File: config.mk
export PLATFORM = ihp-sg13g2
export DESIGN_NAME = palabra_8_32_rx
export DESIGN_NICKNAME = d
export VERILOG_FILES = /design/src/rtl/palabra_8_32_rx.sv
export SDC_FILE = /design/constraint.sdc
export NUM_CORES = 1
export LEC_CHECK = 0
export CORE_MARGIN = 24
export CORE_UTILIZATION = 50
export DETAILED_ROUTE_END_ITERATION = 7
export DONT_BUFFER_PORTS = 1
export PLACE_DENSITY_LB_ADDON = 0.15
export SLEW_MARGIN = 20
export SYNTH_ARGS = -nofsm -noshare
export SYNTH_HDL_FRONTEND = slang
export SYNTH_SLANG_ARGS = --single-unit
File: constraint.sdc
create_clock -name clk_4f -period 2.5 [get_ports clk_4f]
set_input_delay 0.5 -clock clk_4f [delete_from_list [all_inputs] [get_ports clk_4f]]
set_output_delay 0.5 -clock clk_4f [all_outputs]
set_load 0.01 [all_outputs]
File: src/rtl/palabra_8_32_rx.sv
// Byte-to-word lane receiver: locks onto a run of COM symbols, then packs
// non-COM bytes into 32-bit words (first byte in [31:24]), flagging broken words.
module palabra_8_32_rx #(
  parameter logic [7:0]  COM      = 8'hBC,
  parameter int unsigned SYNC_CNT = 4
) (
  input  logic        clk_4f,
  input  logic        reset,
  input  logic [7:0]  data_in,
  input  logic        valid_in,
  output logic [31:0] data_out,
  output logic        valid_out,
  output logic        active,
  output logic        error_out,
  output logic [7:0]  err_count
);

  localparam int unsigned BYTE_W = 8;
  localparam int unsigned WORD_W = 32;
  localparam int unsigned LANE_W = 2;
  localparam int unsigned ERR_W  = 8;
  localparam int unsigned CNT_W  = (SYNC_CNT > 1) ? $clog2(SYNC_CNT) : 1;

  localparam logic [CNT_W-1:0]  COM_LAST  = CNT_W'(SYNC_CNT - 1);
  localparam logic [LANE_W-1:0] LANE_LAST = LANE_W'(3);
  localparam logic [ERR_W-1:0]  ERR_MAX   = '1;

  typedef enum logic {
    SEEK = 1'b0,
    SYNC = 1'b1
  } state_t;

  state_t              state;
  state_t              state_nxt;
  logic [CNT_W-1:0]    com_cnt;
  logic [CNT_W-1:0]    com_cnt_nxt;
  logic [LANE_W-1:0]   byte_cnt;
  logic [LANE_W-1:0]   byte_cnt_nxt;
  logic [WORD_W-1:0]   shadow;
  logic [WORD_W-1:0]   shadow_nxt;
  logic [WORD_W-1:0]   data_nxt;
  logic                valid_nxt;
  logic                active_nxt;
  logic                error_nxt;
  logic [ERR_W-1:0]    err_nxt;

  logic                is_com_c;
  logic [WORD_W-1:0]   lane_word_c;

  assign is_com_c = (data_in == COM);

  // Shadow with the incoming byte dropped into the lane selected by byte_cnt.
  always_comb begin
    lane_word_c = shadow;
    case (byte_cnt)
      2'd0:    lane_word_c[31:24] = data_in;
      2'd1:    lane_word_c[23:16] = data_in;
      2'd2:    lane_word_c[15:8]  = data_in;
      default: lane_word_c[7:0]   = data_in;
    endcase
  end

  // Next-state and output decode; only strobed edges make progress.
  always_comb begin
    state_nxt    = state;
    com_cnt_nxt  = com_cnt;
    byte_cnt_nxt = byte_cnt;
    shadow_nxt   = shadow;
    data_nxt     = data_out;
    valid_nxt    = 1'b0;
    active_nxt   = active;
    error_nxt    = 1'b0;
    err_nxt      = err_count;

    if (valid_in) begin
      if (state == SEEK) begin
        if (is_com_c) begin
          if (com_cnt == COM_LAST) begin
            state_nxt   = SYNC;
            active_nxt  = 1'b1;
            com_cnt_nxt = '0;
          end else begin
            com_cnt_nxt = com_cnt + 1'b1;
          end
        end else begin
          com_cnt_nxt = '0;
        end
      end else begin
        if (is_com_c) begin
          // COM at a word boundary is idle fill; mid-word it breaks the word.
          if (byte_cnt != '0) begin
            byte_cnt_nxt = '0;
            shadow_nxt   = '0;
            error_nxt    = 1'b1;
            if (err_count != ERR_MAX) begin
              err_nxt = err_count + 1'b1;
            end
          end
        end else begin
          byte_cnt_nxt = byte_cnt + 1'b1;
          if (byte_cnt == LANE_LAST) begin
            data_nxt   = lane_word_c;
            valid_nxt  = 1'b1;
            shadow_nxt = '0;
          end else begin
            shadow_nxt = lane_word_c;
          end
        end
      end
    end
  end

  // State and output registers.
  always_ff @(posedge clk_4f) begin
    if (reset) begin
      state     <= SEEK;
      com_cnt   <= '0;
      byte_cnt  <= '0;
      shadow    <= '0;
      data_out  <= '0;
      valid_out <= 1'b0;
      active    <= 1'b0;
      error_out <= 1'b0;
      err_count <= '0;
    end else begin
      state     <= state_nxt;
      com_cnt   <= com_cnt_nxt;
      byte_cnt  <= byte_cnt_nxt;
      shadow    <= shadow_nxt;
      data_out  <= data_nxt;
      valid_out <= valid_nxt;
      active    <= active_nxt;
      error_out <= error_nxt;
      err_count <= err_nxt;
    end
  end

  logic unused_c;
  assign unused_c = ^{BYTE_W[0]};

endmodule

# Yosys cells after proc, flatten, opt, wreduce, memory -nomap -nowiden
# Index checks and enable logic that the tools add are counted.
# op_classes
n_reduce_logical,10
eq_ne,7
n_bitwise,3
mux,16
n_addsub,3
# op_table
cell,n
$mux W32,3
$mux W8,4
$add A8 B1 Y8 const B,1
$eq A8 B8 Y1 const B,1
$mux W2,4
$ne A8 B8 Y1 const B,1
$reduce_and A4 Y1,2
$reduce_or A4 Y1,2
$eq A2 B2 Y1 const B,3
$mux W1,5
$reduce_and A5 Y1,1
$add A2 B1 Y2 const B,2
$not A1 Y1,3
$reduce_and A3 Y1,1
$reduce_or A3 Y1,1
$eq A2 B1 Y1 const B,1
$logic_not A2 Y1,1
$ne A2 B1 Y1 const B,1
$reduce_and A2 Y1,1
$reduce_bool A2 Y1,1
# totals
reg_bits,80
elab_cells,48
in_bits,11
out_inout_bits,43

# Logic depth before layout (Yosys ltp)
# Gate-level depths: netlist (run 1).
# logic_depth
word_depth,5
depth_mapped,7
ltp_nobuf,4

# Worst setup path before layout (run 1)
# OpenSTA, ideal clock, no wires.
# synth_timing
kind,input to register
from,input port data_in[5]
to,register err_count[1]
stages,6
arrival_time_ns,1.206
setup_time_ns,0.122
n_path_buf,2
setup_slack_ns,1.172
required_time_ns,2.378
path_cell_list,nor2b_2 nand4_1 buf_4 buf_4 nor4_2 mux2_1
# synth_via
elab_chain_len,2
# synth_lines
item,line_no,rtl
start: declaration,9,"input logic [7:0] data_in,"
$eq A8 B8 Y1,50,assign is_com_c = (data_in == COM);
$reduce_and A5 Y1 (no line),--,
end signal: assignment,134,err_count <= err_nxt;
end: declaration,15,output logic [7:0] err_count
# No other way between the ends.
# A chain may end at the register's enable or synchronous reset.

# Worst setup path in the final report (run 1)
# layout_timing
from,register byte_cnt[0]
to,register data_out[30]
# layout_via
elab_chain_len,2
word_cells_on_any_way,4
cone_classes,eq/ne (1); mux (1); reduce/logical (2)
# layout_lines
item,line_no,rtl
start: declaration,37,logic [LANE_W-1:0] byte_cnt;
start signal: assignment,128,byte_cnt <= byte_cnt_nxt;
$eq A2 B2 Y1 / $logic_not A2 Y1 (equally long branches),"101, 55",
$reduce_and A4 Y1 (no line) / $mux W8 (equally long branches),--,
end signal: assignment,130,data_out <= data_nxt;
end: declaration,11,"output logic [31:0] data_out,"
# Parallel ways exist; a longest one is shown, timed or not.

==> impl_metrics.toml, run 1 <==
[sta]
post-route-period-util_pct = 63.2
slew_viol_final = 0
drv_fanout = 1
tightest_slew_ps = 448
setup_tns_ps = 0
hold_viol_final = 0
relSlewSlack_pct = 82.1
rsz0062_at_grt = "false"
max_freq_mhz = 633
finClkSkew_ps = 12.0
setup_viol = 0
fin_crit_ps = 1580

[floorplanning]
core_um2 = 14300
start_util_pct = 52.3
row_count = 31
fp.dieW_um = 170
die_area_um2 = 29000
ioPinCount = 54
tapCellCount = 0
die_h_um = 170

[layout]
diodes = 0
areaGrowthSynthToFinish_pct = 9.71
multi_input_area_um2 = 3210
fillCellCount = 805
drive_gt1_share_pct = 4.53
seq_area_um2 = 3530
nets = 579

[pwr]
power_density_nw_per_um2 = 308
power_leakage_nw = 408
power.total_mw = 2.53
ir_worst_vdd_mv = 8.19

[global_routing]
grt_max_degree = 104
grt_pass1_vias = 3522
antenna_found_initial = 0
grt_use_total_pct = 7.03
grt_pass1_wl_mm = 23.6
grt.overflow.total = 0

[status]
status = "complete, but fails checks"
violations = "max-fanout violations"

[setup_path]
cp_cell_sequence = "buf_1 -> inv_1 -> nor3_2 -> buf_1 -> buf_1 -> nand3_1 -> a21oi_1"
critPathLaunchType = "flop"
reg2reg_depth = 7
crit_top_cell = "buf_1"
critical_path_arrival_ps = 1790
cp_slowest_cell = "dfrbpq_1"
worst-setup-path-type = "reg -> reg"
crit_buf_inv = 4
crit_path_end_kind = "flop"
crit_fanout = 8
cp_top_family = "buffers and inverters"
critical_path_depth = 7
critPathRequiredTime_ps = 2710
max_stage_delay_ps = 270

[hold_path]
min_path_cells = 1
hp-class = "in -> reg"

[routing]
wl_metal2_mm = 8.10
drc = 0
vias_per_cell = 6.26
drtIter0Drc = 258
metal3_length_mm = 6.12
routed-wl-metal4_um = 467
antenna_left = 0
num_vias = 3595
wl_mm = 14.7
first_pass_iters = 4
wl_per_cell_um = 25.6

[synth]
seq_area_frac_synth_pct = 47.2
syn-instance-count = 484
ys_ff_latch = 72
ys_warn_count = 1
synthesis.area_um2 = 7480
synth_cell_types = 31
avgSynthCellArea_um2 = 15.4

[cts]
clock_sinks = 72
htree_levels = 4
clk_latency_ps = 340
clock_path_buffers = 2
cts_hold_buf = 0
clk_pin_slew_ps = 30
ctsRootBufferMaster = "buf_4"
cts_resized = 0
cts_tree = "done"
cts_made_buffers = 17
postCtsSetupRepairBufs = 0

[placement]
gp_congestion = 0.497
io_buffers = 0
hpwl_mm = 10.9

[run]
max_cap_viol_count = 0
==> worst reg2reg max path: stages, from the launching register on <==
cell      delay [ps]
dfrbpq_1         270
buf_1            170
inv_1            130
nor3_2           260
buf_1            220
buf_1            200
nand3_1          130
a21oi_1           80
==> placed cells by master, fill, tap and decap left out, drive strengths merged, types with 3 or more instances in the layout <==
master  instances
dfrbpq         72
tiehi          72
buf            66
nand3          61
o21ai          50
a21oi          40
nand4          37
inv            35
nor3           26
nor2           22
nor2b          21
nand3b         16
nand2b         12
nand2           9
or3             8
a22oi           8
nor4            5
and2            4
a221oi          3
mux2            3
==> cell type report <==
| type | count | share of cell area [%] |
|---|---|---|
| Sequential cell | 72 | 43.0 |
| Multi-Input combinational cell | 329 | 39.1 |
| Tie cell | 72 | 6.37 |
| Clock buffer | 17 | 4.78 |
| Timing Repair Buffer | 49 | 4.42 |
| Inverter | 27 | 1.81 |
| Clock inverter | 8 | 0.531 |
==> through the flow <==
stage	setup slack, ps	std cells	hold WS (ps)	area [um^2]	utilization [%]
finish	919	574	223	8200	57.4
global route	796	574	206	8200	57.4
CTS	928	574	237	8200	57.4
detailed placement	737	549	312	7770	54.4
global placement	800	549	303	7770	54.4
floorplan	1170	555	284	7990	-
==> state kept, by name, indices dropped and copies added, names as in the netlist <==
signal,cells
shadow,24
valid_out,1
active,1
com_cnt,2
err_count,8
error_out,1
state,1
byte_cnt,2
data_out,32
==> Yosys cell counts <==
cell type	number	area, um^2
a21oi_1	40	363
tiehi	1	7.26
buf_4	7	102
inv_1	26	142
or4_1	1	14.5
nor2_2	2	21.8
dfrbpq_1	72	3530
mux2_1	3	54.4
buf_2	22	200
nor2b_1	19	172
nand2b_1	12	109
buf_1	20	145
a22oi_1	8	86.8
nand4_1	37	403
or3_1	8	102
nor3_2	2	32.7
or2_1	1	9.07
nor4_2	1	21.8
a221oi_1	3	43.5
inv_2	1	7.26
nand3_1	61	553
and4_1	2	29.0
and2_1	4	36.3
nor2_1	20	145
o21ai_1	50	454
buf_8	6	142
nor4_1	4	43.5
nand2_1	9	65.3
nor3_1	24	218
nand3b_1	16	203
nor2b_2	2	25.4
==> report_power, final <==
part	total (mW)	switching [mW]	internal [mW]
logic	0.0755	0.0427	0.0328
registers	1.63	0.0217	1.61
clock network	0.817	0.326	0.491
==> cell families (layout without fill, tap and decap cells) <==
family / Yosys count / after routing / synth area share (%)
AOI/OAI and AO/OA: 101 / 101 / 12.7
buffers and inverters: 82 / 101 / 9.85
DFF: 72 / 72 / 47.2
muxes: 3 / 3 / 0.728
other: 1 / 72 / 0.0971
and+or+nand+nor: 225 / 225 / 29.5
==> routing by layer <==
| layer | GRT usage (%) | part of all wire, % |
|---|---|---|
| Metal5 | 0 | 0 |
| Metal4 | 0 | 3.2 |
| Metal3 | 10.1 | 42 |
| Metal2 | 19.0 | 55 |
==> path summary, 6_finish.rpt <==
| kind | start | end | slack [ps] |
|---|---|---|---|
| max | byte_cnt[0] | data_out[30] | 920 |
| max reg2reg | byte_cnt[0] | data_out[30] | 920 |
| min | reset | data_out[18] | 220 |
| min reg2reg | state | state | 310 |
Power figures use the tool's default switching activity.
==> run 2: changes to the inputs <==
==> constraint.sdc (replaced) <==
create_clock -name clk_4f -period 1.4 [get_ports clk_4f]
set_input_delay 0.28 -clock clk_4f [delete_from_list [all_inputs] [get_ports clk_4f]]
set_output_delay 0.28 -clock clk_4f [all_outputs]
set_load 0.01 [all_outputs]
==> impl_metrics.toml, run 2 (synthesized netlist as in run 1, its figures left out) <==
[status]
status = "complete, but fails checks"
violations = "max-fanout violations"

[sta]
drv_fanout = 1
finClkSkew_ps = 8.27
holdWs_ps = 13.8
relSlewSlack_pct = 85.7
setup_tns_ps = 0
slew_viol_final = 0
tightest_slew_ps = 357
post-route-period-util_pct = 89.9
rsz0062_at_grt = "false"
setup_viol = 0
max_freq_mhz = 795
fin_crit_ps = 1260
hold_viol_final = 0

[setup_path]
rr_endpoint = "shadow[25]"
worst-setup-path-type = "reg -> reg"
r2r_start = "byte_cnt[0]"
critPathRequiredTime_ps = 1600
critPathLaunchType = "flop"
r2r_slack_ps = 140
crit_fanout = 8
reg2reg_depth = 7
crit_path_end_kind = "flop"
critical_path_arrival_ps = 1460

[layout]
diodes = 0
largestRegisters = "data_out (32), shadow (24), err_count (8)"
final_area_um2 = 8320
fin_util_pct = 58.2
nets = 586
fillCellCount = 785
most-common-layout-cells = "dfrbpq_1, tiehi, nand3_1"
drive_gt1_share_pct = 6.02
top_register = "data_out"
areaGrowthSynthToFinish_pct = 11.2
largest_reg_flops = 32

[routing]
drc = 0
drtIter0Drc = 294
wl_mm = 14.6
antenna_left = 0
first_pass_iters = 4
vias_per_cell = 6.28
wl_per_cell_um = 25.2
num_vias = 3647

[floorplanning]
ioPinCount = 54
start_util_pct = 52.3
tapCellCount = 0
core_um2 = 14300
fp.dieW_um = 170
die_h_um = 170
die_area_um2 = 29000
row_count = 31

[placement]
postPlaceCellArea_um2 = 7850
hpwl_mm = 10.8
io_buffers = 0
gp_congestion = 0.502

[global_routing]
antenna_found_initial = 0
grt_max_degree = 104
grt_use_total_pct = 7.00
grt_pass1_wl_mm = 23.2
grt.overflow.total = 0
grt_pass1_vias = 3527

[hold_path]
hp-start = "reset"
hp-class = "in -> reg"
min_path_cells = 1
holdPathEnd = "data_out[28]"

[cts]
cts_made_buffers = 17
htree_levels = 4
clk_latency_ps = 340
clock_path_buffers = 2
postCtsSetupRepairBufs = 0
clk_pin_slew_ps = 30
cts_tree = "done"
clock_sinks = 72
ctsRootBufferMaster = "buf_4"

[pwr]
power.total_mw = 4.51
power_leakage_nw = 408
power_density_nw_per_um2 = 542
ir_worst_vdd_mv = 6.00

[run]
max_cap_viol_count = 0
run 2: report_power, final:
group,internal (mW),total [mW],switching [mW]
registers,2.88,2.92,0.0375
clock network,0.878,1.45,0.568
logic,0.0620,0.145,0.0832
run 2: worst max path at each step:
stage,from,end,slack [ps],depth (start not counted)
6_report,byte_cnt[0],shadow[25],140,7
5_1_grt,byte_cnt[0],data_out[16],1,6
4_1_cts,state,data_out[16],120,6
3_5_place_dp,valid_in,data_out[16],60,6
3_3_place_gp,valid_in,data_out[14],80,6
2_1_floorplan,data_in[5],err_count[1],290,6
run 2: critical path, stage by stage (launching register included):
cell and delay [ps]:
dfrbpq_1 250, buf_1 180, buf_1 140, buf_1 170
nand2b_1 120, nor2_1 40, a22oi_1 90, nand4_1 130
run 2: layer usage:
layer / track usage [%] / vias up / wire (um)
Metal1: - / 1889 / -
Metal2: 18.3 / 1657 / 7880
Metal3: 10.4 / 101 / 6240
Metal4: 0.109 / 0 / 508
Metal5: 0 / - / 0
run 2: final cells by class:
class                   instances  area (um^2)  share of cell area (%)
tie cells                      72          523                    6.28
repair buffers                 56          475                    5.72
multi-input cells             329         3210                    38.6
clock inverters                 8         43.5                   0.524
inverters                      27          149                    1.79
clock buffers                  17          392                    4.71
flip-flops and latches         72         3530                    42.4
run 2: timing repair:
item	4_1_cts	5_1_grt
hold buffers	0	2
endpoints found under the hold margin	0	7
setup endpoints to repair	0	1
resized for setup	0	1
run 2: per-stage QoR:
step	setup slack, ps	std cells
floorplan	292	555
global placement	83.7	554
detailed placement	63.4	554
CTS	121	579
global route	1.47	581
finish	142	581
==> run 3: changes to the inputs <==
--- a/config.mk
+++ b/config.mk
@@ -5,8 +5,10 @@
 export SDC_FILE = /design/constraint.sdc
 export NUM_CORES = 1
 export LEC_CHECK = 0
+export CELL_PAD_IN_SITES_DETAIL_PLACEMENT = 1
+export CELL_PAD_IN_SITES_GLOBAL_PLACEMENT = 2
 export CORE_MARGIN = 24
-export CORE_UTILIZATION = 50
+export CORE_UTILIZATION = 37
 export DETAILED_ROUTE_END_ITERATION = 7
 export DONT_BUFFER_PORTS = 1
 export PLACE_DENSITY_LB_ADDON = 0.15
==> impl_metrics.toml, run 3 (synthesized netlist as in run 1, its figures left out) <==
[status]
status = "complete, but fails checks"
violations = "max-fanout violations"

[global_routing]
grt.overflow.total = 0
grt_pass1_wl_mm = 26.4
grt_max_degree = 104
grt_use_total_pct = 6.41
grt_pass1_vias = 3809
antenna_found_initial = 0

[routing]
drc = 0
num_vias = 3580
routed-wl-metal4_um = 190
wl_mm = 16.8
wl_per_cell_um = 29.0
drtIter0Drc = 158
antenna_left = 0
first_pass_iters = 4
vias_per_cell = 6.17
metal3_length_mm = 7.04
wl_metal2_mm = 9.56

[layout]
largest_reg_flops = 32
top_register = "data_out"
most-common-layout-cells = "dfrbpq_1, tiehi, nand3_1"
areaGrowthSynthToFinish_pct = 15.8
final_area_um2 = 8660
diodes = 0
nets = 585
largestRegisters = "data_out (32), shadow (24), err_count (8)"
drive_gt1_share_pct = 6.72
fin_util_pct = 44.8

[placement]
postPlaceCellArea_um2 = 7870
hpwl_mm = 12.4
gp_congestion = 0.494
io_buffers = 0

[setup_path]
crit_top_cell = "buf_1"
max_stage_delay_ps = 200
critPathLaunchType = "flop"
crit_path_end_kind = "flop"
crit_buf_inv = 2
cp_cell_sequence = "and2_1 -> nand3_1 -> buf_1 -> buf_1 -> o21ai_1 -> a21oi_1"
critPathRequiredTime_ps = 1570
worst-setup-path-type = "reg -> reg"
cp_slowest_cell = "dfrbpq_1"
crit_fanout = 8
critical_path_arrival_ps = 1390
cp_top_family = "simple AND/OR/NAND/NOR gates"

[cts]
htree_levels = 4
clock_sinks = 72
cts_hold_buf = 0
clk_latency_ps = 300
cts_made_buffers = 17
cts_resized = 0
clock_path_buffers = 2
clk_pin_slew_ps = 30
postCtsSetupRepairBufs = 0
cts_tree = "done"
ctsRootBufferMaster = "buf_8"

[floorplanning]
start_util_pct = 38.7
row_count = 36
tapCellCount = 0
fp.dieW_um = 190
ioPinCount = 54
die_h_um = 190
core_um2 = 19300
die_area_um2 = 36200

[hold_path]
hp-class = "in -> reg"

[sta]
rsz0062_at_grt = "false"
tightest_slew_ps = 372
hold_viol_final = 0
post-route-period-util_pct = 87.0
max_freq_mhz = 821
finClkSkew_ps = 6.86
drv_fanout = 1
holdWs_ps = 44.2
slew_viol_final = 0
relSlewSlack_pct = 85.1
setup_viol = 0
fin_crit_ps = 1220

[pwr]
power_leakage_nw = 657
ir_worst_vdd_mv = 8.57
power_density_nw_per_um2 = 638

[run]
max_cap_viol_count = 0
==> run 3: changes by cell type in the layout (fill, tap and decap cells not counted) <==
cell,before,now
and2_1,3,4
and2_2,1,0
buf_1,45,41
buf_16,0,16
buf_2,6,10
buf_8,18,3
dlygate4sd3_1,2,0
==> run 3: final cells by class <==
cell class	instances	area, um^2
tie	72	523
clock buffer	17	749
multi-input combinational	329	3210
sequential	72	3530
clock inverter	8	43.5
inverter	27	149
fill	1344	10700
timing repair buffer	55	464
==> run 3: metal layers <==
metal,global-route usage (%),part of all wire [%],up-vias
Metal5,0,0,-
Metal4,0,1.1,0
Metal3,9.75,42,37
Metal2,16.6,57,1642
Metal1,-,-,1901
==> run 3: through the flow <==
step	cells	setup slack, ps	TNS, ps	total power, mW
global route	580	54.6	0	5.71
CTS	580	167	0	5.58
finish	580	182	0	5.53
global placement	555	-18.6	-55.2	3.08
floorplan	555	292	0	3.07
detailed placement	555	-2.02	-2.02	3.09
==> run 3: path summary, 6_finish.rpt <==
kind         slack (ps)  depth (start not counted)      endpoint      start
min                  40                          1  data_out[27]      reset
min reg2reg         310                          2   data_out[8]  shadow[8]
max reg2reg         180                          6  data_out[24]      state
max                 180                          6  data_out[24]      state
==> run 3: worst reg2reg max path, stage delays in order, from the launching register on <==
cell and delay, ps:
dfrbpq_1 200, and2_1 190, nand3_1 190, buf_1 140, buf_1 160, o21ai_1 130, a21oi_1 90
==> run 3: power breakdown <==
part | total [mW] | internal (mW) | switching [mW]
sequential | 2.92 | 2.89 | 0.0389
combinational | 0.140 | 0.0588 | 0.0812
clock | 2.46 | 1.72 | 0.739
total | 5.53 | 4.67 | 0.859
